## src/rtl/muldiv_sched_if.sv

```systemverilog
// Request/response bundle between the issue slots, the M-extension scheduler
// and writeback.
//   master : issue + writeback side. Drives the requests and resp_ready.
//   slave  : scheduler side. Drives the request readies and the tagged result.
// Handshake: a request or response transfers on a rising edge where its
// valid and ready are both high. A request holds its payload while it is not
// yet accepted. The scheduler holds resp_* stable while resp_valid=1 and
// resp_ready=0.
interface muldiv_sched_if #(
    parameter int XLEN  = 32,
    parameter int TAG_W = 5
);
    logic             req_a_valid;
    logic [4:0]       req_a_op;
    logic [XLEN-1:0]  req_a_rs1;
    logic [XLEN-1:0]  req_a_rs2;
    logic [TAG_W-1:0] req_a_tag;
    logic             req_a_ready;
    logic             req_b_valid;
    logic [4:0]       req_b_op;
    logic [XLEN-1:0]  req_b_rs1;
    logic [XLEN-1:0]  req_b_rs2;
    logic [TAG_W-1:0] req_b_tag;
    logic             req_b_ready;
    logic             resp_valid;
    logic             resp_ready;
    logic [XLEN-1:0]  resp_data;
    logic [TAG_W-1:0] resp_tag;
    logic             resp_src;

    modport master (
        output req_a_valid, req_a_op, req_a_rs1, req_a_rs2, req_a_tag,
        output req_b_valid, req_b_op, req_b_rs1, req_b_rs2, req_b_tag,
        output resp_ready,
        input  req_a_ready, req_b_ready,
        input  resp_valid, resp_data, resp_tag, resp_src
    );

    modport slave (
        input  req_a_valid, req_a_op, req_a_rs1, req_a_rs2, req_a_tag,
        input  req_b_valid, req_b_op, req_b_rs1, req_b_rs2, req_b_tag,
        input  resp_ready,
        output req_a_ready, req_b_ready,
        output resp_valid, resp_data, resp_tag, resp_src
    );
endinterface

```

## src/rtl/muldiv_sched.sv

```systemverilog
// Shared mul/div/rem scheduler for the two issue slots. It runs one op at a
// time: a fixed-latency multiply, or a radix-2 restoring divide that takes one
// iteration per cycle. The tagged result is returned over the resp handshake.
// Ports:
//   clk, rst_n  clock, asynchronous active-low reset
//   flush       synchronous abort of the in-flight op or the pending response
//   bus         slave side of muldiv_sched_if (slot A/B requests, response)
//   busy        high whenever the FSM is not IDLE
//   dbg_state   current FSM state (0 IDLE, 1 MUL, 2 DIV, 3 RESP)
module muldiv_sched #(
    parameter int XLEN    = 32,
    parameter int TAG_W   = 5,
    parameter int MUL_LAT = 2
) (
    input  logic          clk,
    input  logic          rst_n,
    input  logic          flush,
    muldiv_sched_if.slave bus,
    output logic          busy,
    output logic [1:0]    dbg_state
);
    localparam logic [4:0] OP_MUL    = 5'b10110;
    localparam logic [4:0] OP_MULH   = 5'b10010;
    localparam logic [4:0] OP_MULHSU = 5'b10001;
    localparam logic [4:0] OP_MULHU  = 5'b10000;
    localparam logic [4:0] OP_DIV    = 5'b11000;
    localparam logic [4:0] OP_DIVU   = 5'b11010;
    localparam logic [4:0] OP_REM    = 5'b11100;
    localparam logic [4:0] OP_REMU   = 5'b11110;

    localparam int              CW       = $clog2(XLEN + 1);
    localparam logic [CW-1:0]   MUL_LAST = CW'(MUL_LAT - 1);
    localparam logic [CW-1:0]   DIV_LAST = CW'(XLEN - 1);
    localparam logic [XLEN-1:0] INT_MIN  = {1'b1, {(XLEN-1){1'b0}}};

    typedef enum logic [1:0] {S_IDLE, S_MUL, S_DIV, S_RESP} state_e;

    state_e           state_q, state_d;
    logic [4:0]       op_q, op_d;
    logic [XLEN-1:0]  a_q, a_d;      // mul: rs1; div: dividend shifting into quotient
    logic [XLEN-1:0]  b_q, b_d;      // mul: rs2; div: divisor magnitude
    logic [XLEN-1:0]  rem_q, rem_d;  // partial remainder
    logic [CW-1:0]    cnt_q, cnt_d;
    logic [TAG_W-1:0] tag_q, tag_d;
    logic             src_q, src_d;
    logic             quo_neg_q, quo_neg_d;
    logic             rem_neg_q, rem_neg_d;
    logic             resp_valid_q, resp_valid_d;
    logic [XLEN-1:0]  resp_data_q, resp_data_d;

    logic             ready_a, ready_b, acc_a, acc_b;
    logic [4:0]       in_op;
    logic [XLEN-1:0]  in_rs1, in_rs2;
    logic [TAG_W-1:0] in_tag;
    logic             in_is_mul, in_is_div, in_sgn, in_rem;
    logic [2*XLEN-1:0] prod;
    logic [XLEN-1:0]  mul_res, step_rem, step_quo, div_res;
    logic [XLEN:0]    rem_shift, diff;

    always_comb begin
        // Slot A is older, so it always wins; B only sees ready when A is idle.
        ready_a = rst_n & (state_q == S_IDLE) & ~flush;
        ready_b = ready_a & ~bus.req_a_valid;
        acc_a   = ready_a & bus.req_a_valid;
        acc_b   = ready_b & bus.req_b_valid;

        in_op     = acc_a ? bus.req_a_op  : bus.req_b_op;
        in_rs1    = acc_a ? bus.req_a_rs1 : bus.req_b_rs1;
        in_rs2    = acc_a ? bus.req_a_rs2 : bus.req_b_rs2;
        in_tag    = acc_a ? bus.req_a_tag : bus.req_b_tag;
        in_is_mul = (in_op == OP_MUL) || (in_op == OP_MULH) ||
                    (in_op == OP_MULHSU) || (in_op == OP_MULHU);
        in_is_div = (in_op == OP_DIV) || (in_op == OP_DIVU) ||
                    (in_op == OP_REM) || (in_op == OP_REMU);
        in_sgn    = (in_op == OP_DIV) || (in_op == OP_REM);
        in_rem    = (in_op == OP_REM) || (in_op == OP_REMU);

        // Operands are extended to 2*XLEN so the truncated product is exact for
        // every signedness mix.
        prod = {{XLEN{((op_q == OP_MULH) || (op_q == OP_MULHSU)) & a_q[XLEN-1]}}, a_q} *
               {{XLEN{(op_q == OP_MULH) & b_q[XLEN-1]}}, b_q};
        mul_res = (op_q == OP_MUL) ? prod[XLEN-1:0] : prod[2*XLEN-1:XLEN];

        // One restoring step: shift in the next dividend bit, subtract if it fits.
        rem_shift = {rem_q, a_q[XLEN-1]};
        diff      = rem_shift - {1'b0, b_q};
        step_rem  = diff[XLEN] ? rem_shift[XLEN-1:0] : diff[XLEN-1:0];
        step_quo  = {a_q[XLEN-2:0], ~diff[XLEN]};
        if ((op_q == OP_REM) || (op_q == OP_REMU))
            div_res = rem_neg_q ? -step_rem : step_rem;
        else
            div_res = quo_neg_q ? -step_quo : step_quo;

        state_d      = state_q;
        op_d         = op_q;
        a_d          = a_q;
        b_d          = b_q;
        rem_d        = rem_q;
        cnt_d        = cnt_q;
        tag_d        = tag_q;
        src_d        = src_q;
        quo_neg_d    = quo_neg_q;
        rem_neg_d    = rem_neg_q;
        resp_valid_d = resp_valid_q;
        resp_data_d  = resp_data_q;

        case (state_q)
            S_IDLE: begin
                if (acc_a || acc_b) begin
                    op_d  = in_op;
                    tag_d = in_tag;
                    src_d = acc_b;
                    cnt_d = '0;
                    if (in_is_mul) begin
                        a_d     = in_rs1;
                        b_d     = in_rs2;
                        state_d = S_MUL;
                    end else if (in_is_div && (in_rs2 == '0)) begin
                        resp_data_d  = in_rem ? in_rs1 : '1;
                        resp_valid_d = 1'b1;
                        state_d      = S_RESP;
                    end else if (in_sgn && (in_rs1 == INT_MIN) && (in_rs2 == '1)) begin
                        resp_data_d  = in_rem ? '0 : INT_MIN;
                        resp_valid_d = 1'b1;
                        state_d      = S_RESP;
                    end else if (in_is_div) begin
                        a_d       = (in_sgn && in_rs1[XLEN-1]) ? -in_rs1 : in_rs1;
                        b_d       = (in_sgn && in_rs2[XLEN-1]) ? -in_rs2 : in_rs2;
                        rem_d     = '0;
                        quo_neg_d = in_sgn & (in_rs1[XLEN-1] ^ in_rs2[XLEN-1]);
                        rem_neg_d = in_sgn & in_rs1[XLEN-1];
                        state_d   = S_DIV;
                    end else begin
                        resp_data_d  = '0;
                        resp_valid_d = 1'b1;
                        state_d      = S_RESP;
                    end
                end
            end
            S_MUL: begin
                cnt_d = cnt_q + CW'(1);
                if (cnt_q == MUL_LAST) begin
                    resp_data_d  = mul_res;
                    resp_valid_d = 1'b1;
                    state_d      = S_RESP;
                end
            end
            S_DIV: begin
                a_d   = step_quo;
                rem_d = step_rem;
                cnt_d = cnt_q + CW'(1);
                if (cnt_q == DIV_LAST) begin
                    resp_data_d  = div_res;
                    resp_valid_d = 1'b1;
                    state_d      = S_RESP;
                end
            end
            S_RESP: begin
                if (bus.resp_ready) begin
                    resp_valid_d = 1'b0;
                    state_d      = S_IDLE;
                end
            end
            default: state_d = S_IDLE;
        endcase

        // Flush drops everything, including a response that would hand off now.
        if (flush) begin
            state_d      = S_IDLE;
            resp_valid_d = 1'b0;
        end
    end

    always_ff @(posedge clk or negedge rst_n) begin
        if (!rst_n) begin
            state_q      <= S_IDLE;
            op_q         <= '0;
            a_q          <= '0;
            b_q          <= '0;
            rem_q        <= '0;
            cnt_q        <= '0;
            tag_q        <= '0;
            src_q        <= 1'b0;
            quo_neg_q    <= 1'b0;
            rem_neg_q    <= 1'b0;
            resp_valid_q <= 1'b0;
            resp_data_q  <= '0;
        end else begin
            state_q      <= state_d;
            op_q         <= op_d;
            a_q          <= a_d;
            b_q          <= b_d;
            rem_q        <= rem_d;
            cnt_q        <= cnt_d;
            tag_q        <= tag_d;
            src_q        <= src_d;
            quo_neg_q    <= quo_neg_d;
            rem_neg_q    <= rem_neg_d;
            resp_valid_q <= resp_valid_d;
            resp_data_q  <= resp_data_d;
        end
    end

    assign bus.req_a_ready = ready_a;
    assign bus.req_b_ready = ready_b;
    assign bus.resp_valid  = resp_valid_q;
    assign bus.resp_data   = resp_data_q;
    assign bus.resp_tag    = tag_q;
    assign bus.resp_src    = src_q;
    assign busy            = (state_q != S_IDLE);
    assign dbg_state       = state_q;
endmodule

```

## src/flat_wrapper.sv

```systemverilog
// flat-port wrapper written by rule: the top's interface ports become plain ports
module muldiv_sched_flat 
#(
    parameter int XLEN    = 32,
    parameter int TAG_W   = 5,
    parameter int MUL_LAT = 2
)
  (clk, rst_n, flush, busy, dbg_state, bus_req_a_valid, bus_req_a_op, bus_req_a_rs1, bus_req_a_rs2, bus_req_a_tag, bus_req_b_valid, bus_req_b_op, bus_req_b_rs1, bus_req_b_rs2, bus_req_b_tag, bus_resp_ready, bus_req_a_ready, bus_req_b_ready, bus_resp_valid, bus_resp_data, bus_resp_tag, bus_resp_src);
  muldiv_sched_if #(.XLEN(XLEN), .TAG_W(TAG_W)) bus_i ();
  input  logic clk;
  input  logic rst_n;
  input  logic flush;
  output logic busy;
  output logic [1:0] dbg_state;
  input wire logic [$bits(bus_i.req_a_valid)-1:0] bus_req_a_valid;
  input wire logic [$bits(bus_i.req_a_op)-1:0] bus_req_a_op;
  input wire logic [$bits(bus_i.req_a_rs1)-1:0] bus_req_a_rs1;
  input wire logic [$bits(bus_i.req_a_rs2)-1:0] bus_req_a_rs2;
  input wire logic [$bits(bus_i.req_a_tag)-1:0] bus_req_a_tag;
  input wire logic [$bits(bus_i.req_b_valid)-1:0] bus_req_b_valid;
  input wire logic [$bits(bus_i.req_b_op)-1:0] bus_req_b_op;
  input wire logic [$bits(bus_i.req_b_rs1)-1:0] bus_req_b_rs1;
  input wire logic [$bits(bus_i.req_b_rs2)-1:0] bus_req_b_rs2;
  input wire logic [$bits(bus_i.req_b_tag)-1:0] bus_req_b_tag;
  input wire logic [$bits(bus_i.resp_ready)-1:0] bus_resp_ready;
  output wire logic [$bits(bus_i.req_a_ready)-1:0] bus_req_a_ready;
  output wire logic [$bits(bus_i.req_b_ready)-1:0] bus_req_b_ready;
  output wire logic [$bits(bus_i.resp_valid)-1:0] bus_resp_valid;
  output wire logic [$bits(bus_i.resp_data)-1:0] bus_resp_data;
  output wire logic [$bits(bus_i.resp_tag)-1:0] bus_resp_tag;
  output wire logic [$bits(bus_i.resp_src)-1:0] bus_resp_src;
  assign bus_i.req_a_valid = bus_req_a_valid;
  assign bus_i.req_a_op = bus_req_a_op;
  assign bus_i.req_a_rs1 = bus_req_a_rs1;
  assign bus_i.req_a_rs2 = bus_req_a_rs2;
  assign bus_i.req_a_tag = bus_req_a_tag;
  assign bus_i.req_b_valid = bus_req_b_valid;
  assign bus_i.req_b_op = bus_req_b_op;
  assign bus_i.req_b_rs1 = bus_req_b_rs1;
  assign bus_i.req_b_rs2 = bus_req_b_rs2;
  assign bus_i.req_b_tag = bus_req_b_tag;
  assign bus_i.resp_ready = bus_resp_ready;
  assign bus_req_a_ready = bus_i.req_a_ready;
  assign bus_req_b_ready = bus_i.req_b_ready;
  assign bus_resp_valid = bus_i.resp_valid;
  assign bus_resp_data = bus_i.resp_data;
  assign bus_resp_tag = bus_i.resp_tag;
  assign bus_resp_src = bus_i.resp_src;
  muldiv_sched #(.XLEN(XLEN), .TAG_W(TAG_W), .MUL_LAT(MUL_LAT)) u_core (.clk(clk), .rst_n(rst_n), .flush(flush), .bus(bus_i), .busy(busy), .dbg_state(dbg_state));
endmodule
```

## config.mk

```make
export PLATFORM = ihp-sg13g2
export DESIGN_NAME = muldiv_sched_flat
export DESIGN_NICKNAME = d
export VERILOG_FILES = /design/src/rtl/muldiv_sched_if.sv /design/src/rtl/muldiv_sched.sv /design/src/flat_wrapper.sv
export SDC_FILE = /design/constraint.sdc
export NUM_CORES = 2
export LEC_CHECK = 0
export BUFFER_PORTS_ARGS = -buffer_cell sg13g2_buf_2
export CORE_ASPECT_RATIO = 1.4
export CORE_MARGIN = 20
export CORE_UTILIZATION = 32
export DETAILED_ROUTE_END_ITERATION = 6
export PLACE_DENSITY_LB_ADDON = 0.05
export SETUP_SLACK_MARGIN = 0.02
export SLEW_MARGIN = 20
export SYNTH_ARGS = -nofsm -noshare
export SYNTH_HDL_FRONTEND = slang
export SYNTH_SLANG_ARGS = --single-unit
export TNS_END_PERCENT = 50
```

## constraint.sdc

```tcl
create_clock -name clk -period 14.6 [get_ports clk]
set_input_delay 1.46 -clock clk [delete_from_list [all_inputs] [get_ports clk]]
set_output_delay 1.46 -clock clk [all_outputs]
set_load 0.05 [all_outputs]
```

# == Word-level counts from Yosys, hierarchy flattened ==
# Index checks and enable logic that the tools add are counted.
# W data, S select, Z words.
# classes
n_bitwise,16
n_addsub,6
n_eq_ne,39
multipliers,1
n_mux,59
reduce_logical,33
# op_table
operator,count
$mux W32,32
$neg A32 Y32,4
$pmux W32 S2,2
$pmux W32 S3,1
$eq A5 B5 Y1 const B,13
$eq A32 B32 Y1 const B,2
$mul A33 B33 Y64,1
$sub A33 B32 Y33,1
$logic_not A32 Y1,1
$reduce_and A6 Y1,4
$mux W2,8
$ne A3 B2 Y1 const B,4
$pmux W6 S2,1
$logic_or A1 B1 Y1,11
$mux W1,10
$mux W5,2
$ne A2 B1 Y1 const B,5
$reduce_and A5 Y1,2
$and A1 B1 Y1,9
$ne A3 B3 Y1 const B,3
$ne A2 B2 Y1 const B,4
$pmux W2 S4,1
$reduce_bool A2 Y1,4
$add A6 B1 Y6 const B,1
other kinds (17),28
# totals
reg_bits,150
out_inout_bits,44

# == Depth between registers and ports, before layout ==
# logic_depth
ltp_word,16
mapped_depth,48
depth_no_buf,32

# == Least setup slack after synthesis ==
# Ideal clock, no wire load.
# synth_timing
path_type,input to register
start,input rst_n
end,register u_core.resp_data_q[29] (netlist: u_core.bus.resp_data[29])
setup_time_ns,0.123
required_time_ns,14.477
setup_slack_ns,9.150
n_path_buf,9
cell_stages,39
arrival_time_ns,5.327
cell_sequence,inv_1 nor3_1 buf_2 and2_1 buf_4 and4_1 a21o_1 nand2b_1 or2_1 buf_1 nor3_1 nor2b_1 nand2_1 or2_1 buf_1 or3_1 buf_1 or3_1 (+3 left out) nand2b_1 nor3_1 nand2b_1 nor3_1 nand2b_1 nor2_1 nand2b_1 nor2_1 and3_1 nor3_1 nor2b_1 a21oi_1 or3_1 buf_2 buf_4 buf_4 nor4_1 o21ai_1
# synth_via
elab_chain_cells,13
word_cells_on_any_way,41
# synth_lines
item,line_no,source
from (decl),flat_wrapper.sv:11,input logic rst_n;
$and A1 B1 Y1 * (2 in series),muldiv_sched.sv:62,ready_a = rst_n & (state_q == S_IDLE) & ~flush;
net bus_req_a_ready,flat_wrapper.sv:26,output wire logic [$bits(bus_i.req_a_ready)-1:0] bus_req_a_ready;
branches (longest 11 deep; another with $mux W32),n/a,
to (signal assigned),muldiv_sched.sv:200,resp_data_q <= resp_data_d;
to (decl),muldiv_sched.sv:49,"logic [XLEN-1:0] resp_data_q, resp_data_d;"
# Mark *: on every way through the listed nets, which the timed path passes. The select of a mux whose other input is x is not followed.
# A chain may end at the register's enable or synchronous reset.

# == Worst setup path in the final report ==
# layout_timing
start,register u_core.a_q[6]
end,register u_core.resp_data_q[30] (netlist: u_core.bus.resp_data[30])
# layout_via
elab_chain_cells,5
word_cells_on_any_way,8
# layout_lines
item,line_no,source
from (decl),muldiv_sched.sv:40,"logic [XLEN-1:0] a_q, a_d;"
from (signal assigned),muldiv_sched.sv:178,a_q <= '0;
from (signal assigned),muldiv_sched.sv:191,a_q <= a_d;
branches (longest 4 deep; another with $mul A33 B33 Y64),n/a,
$pmux W32 S3 *,muldiv_sched.sv:107,case (state_q)
# Every way passes the cells marked *. The select of a mux whose other input is x is not followed.

==> run_results.csv <==
group,metric,value,unit
clock_network,cts_tree,"built",
sta,hold_slack,280,ps
clock_network,cts_sinks,150,
cells_and_area,drive_above_1_share,0.0273,
worst_setup_path,end_kind,"flip-flop",
floorplan,rows,197,
routing,ant_nets,0,
floorplan,die_width,575,um
sta,fmax,113,MHz
clock_network,root_buffer,"buf_16",
routing,wl_metal3,165000,um
clock_network,clk_latency,330,ps
job,maxCapViolCount,0,
worst_setup_path,startpoint,"u_core.a_q[6]",
synthesis,synth_area,128000,um2
floorplan,dieArea,454000,um2
routing,totalWireLength,446000,um
clock_network,cts_buffers,49,
sta,min_period,8870,ps
sta,finalSetupTns,0,ps
routing,first_pass_iters,5,
sta,fin_crit_sh,0.608,
clock_network,htree_num_levels,5,
global_route,grt_max_degree,17,
floorplan,core_area,398000,um2
routing,via_per_inst,6.83,
global_route,antenna_found_initial,20,
worst_setup_path,cpMostUsedCell,"o21ai_1",
worst_setup_path,r2r_start,"u_core.a_q[6]",
worst_setup_path,crit_type,"flip-flop to flip-flop",
synthesis,ys_ff_latch,150,
clock_network,cts.clk_slew.worst_paths,20,ps
routing,drc,0,
cells_and_area,area_growth,-5.35,%
sta,rsz0062_at_grt,"false",
sta,slew_violations,0,
routing,wl_metal2,249000,um
worst_setup_path,slowest_delay,920,ps
synthesis,synth_warnings,1,
routing,num_vias,77803,
global_route,grt_pass1_vias,70156,
sta,tightest_slew,1410,ps
global_route,grt_overflow_total,0,
sta,skew,37.6,ps
synthesis,ys_seq_area_frac,0.0572,
cells_and_area,nets,11532,
worst_setup_path,worstPathRequired,14760,ps
place,place_congestion,0.510,
worst_setup_path,cp_max_fo,8,
synthesis,synth.net_count,11904,
routing,routedWlPerCell,39.2,um
sta,drv_fanout,1,
synthesis,syn_inst,11750,
status,violations,"fanout limit",
routing,drt_iter0_drc,6173,
floorplan,start_util,0.322,
global_route,grt_use_total,0.122,
worst_setup_path,startpoint_type,"flip-flop",
clock_network,clockBufferDepth,3,
routing,wl_metal4,31000,um
synthesis,synth_cell_types,40,
synthesis,synth.avg_cell_area,10.9,um2
place,dp_hpwl,390000,um
sta,hold_violations,0,
clock_network,cts_resized,0,
sta,finalSetupViolCount,0,
floorplan,ioPinCount,198,
status,status,"finished, violations left",
cells_and_area,fillerInstances,28316,
global_route,grt_first_pass_wirelength,609000,um
sta,slew-limit-headroom,0.437,
clock_network,postCtsSetupBuffers,0,
clock_network,cts_hold_buf,0,
worst_setup_path,cp.arrival,9030,ps
floorplan,taps,0,
place,io_buffers,197,
min_path,hp-class,"flip-flop to flip-flop",
worst_setup_path,cpMaxStageDelayCell,"a221oi_1",
min_path,hold_start,"u_core.bus.resp_src",
floorplan,die_h,789,um
-- synth_stat cells (all sizes together) --
cell type	number	area (um2)
nand2	1962	14300
xnor2	1777	25800
buf	1470	17100
o21ai	1274	11600
nor2	839	6100
a21oi	718	6580
xor2	625	9070
and2	307	2790
a22oi	299	3240
inv	270	1480
a21o	259	3290
nand4	246	2680
or2	243	2200
nand3	224	2030
nand2b	216	1960
nor3	198	1850
dfrbpq	150	7350
nor2b	139	1270
mux2	126	2290
a221oi	109	1580
nor4	84	1030
and3	76	965
or3	63	800
and4	33	479
nand3b	31	394
or4	12	174
-- cell type report --
type                    count  area (um2)  share of cell area
flip-flops and latches    150        7350              0.0605
diodes                      1        5.44           0.0000448
clock inverters            10        54.4            0.000448
multi-input cells        9860      102000               0.843
repair buffers           1047        7960              0.0655
clock buffers              49        2220              0.0183
inverters                 270        1480              0.0122
-- metal layers --
metal | track usage | part of all wire | vias to the layer above
Metal4 | 0.00930 | 0.070 | 24
Metal5 | 0 | 0.00035 | -
Metal2 | 0.330 | 0.56 | 37101
Metal3 | 0.163 | 0.37 | 2909
Metal1 | - | - | 37769
-- final timing paths --
path | to | slack, ps | cells after the start
max | u_core.bus.resp_data[30] | 5730 | 34
min | u_core.bus.resp_src | 280 | 2
max reg2reg | u_core.bus.resp_data[30] | 5730 | 34
min reg2reg | u_core.bus.resp_src | 280 | 2
max in group asynchronous | u_core.bus.resp_data[11] | 11410 | 8
min in group asynchronous | u_core.cnt_q[3] | 1550 | 2
-- placed cells by master (no fill, tap or decap), drive strengths merged --
master and n:
xor2 625, nand2b 216, a21oi 718, nand4 246
and3 76, or4 12, mux2 126, buf 1096
nor3 198, nand3b 31, nor4 84, or3 63
a22oi 299, xnor2 1777, nand3 224, nor2 839
inv 280, and2 307, or2 243, dfrbpq 150
o21ai 1274, antennanp 1, and4 33, a21o 259
nand2 1962, nor2b 139, a221oi 109
-- worst max-delay path: cells and delay by family (launching register included) --
family | cells | cell delay, ps
buffers and inverters | 4 | 990
AND/OR/NAND/NOR | 8 | 1370
XOR/XNOR | 7 | 1820
flip-flops | 1 | 410
AO/OA/AOI/OAI | 15 | 4100
-- metrics by stage --
stage                     setup slack, ps   util  instance area, um2  instances
after floorplan                      9150      -              128000      11750
after global placement               5390  0.299              119000      11327
after detailed placement             5280  0.299              119000      11327
after CTS                            5230  0.305              122000      11386
after global routing                 4480  0.305              122000      11386
final                                5730  0.305              122000      11387
-- sequential cells by signal, indices dropped and copies added, names as in the netlist --
register / flops
u_core.a_q: 32
u_core.b_q: 32
u_core.bus.resp_data: 32
u_core.rem_q: 32
u_core.cnt_q: 6
u_core.bus.resp_tag: 5
u_core.op_q: 5
u_core.dbg_state: 2
u_core.bus.resp_src: 1
u_core.bus.resp_valid: 1
u_core.quo_neg_q: 1
u_core.rem_neg_q: 1
-- kinds of logic (layout without fill, tap and decap cells) --
kind of cell / Yosys count / in the layout / share of synthesized area
AND/OR/NAND/NOR: 4673 / 4673 / 0.304
AO/OA/AOI/OAI: 2659 / 2659 / 0.205
XOR/XNOR: 2402 / 2402 / 0.272
buffers and inverters: 1740 / 1376 / 0.145
flip-flops: 150 / 150 / 0.0572
multiplexers: 126 / 126 / 0.0178
other: 0 / 1 / 0
Power is not shown: default switching activity piles up to over one toggle a cycle in this logic, so the estimate is an artifact.
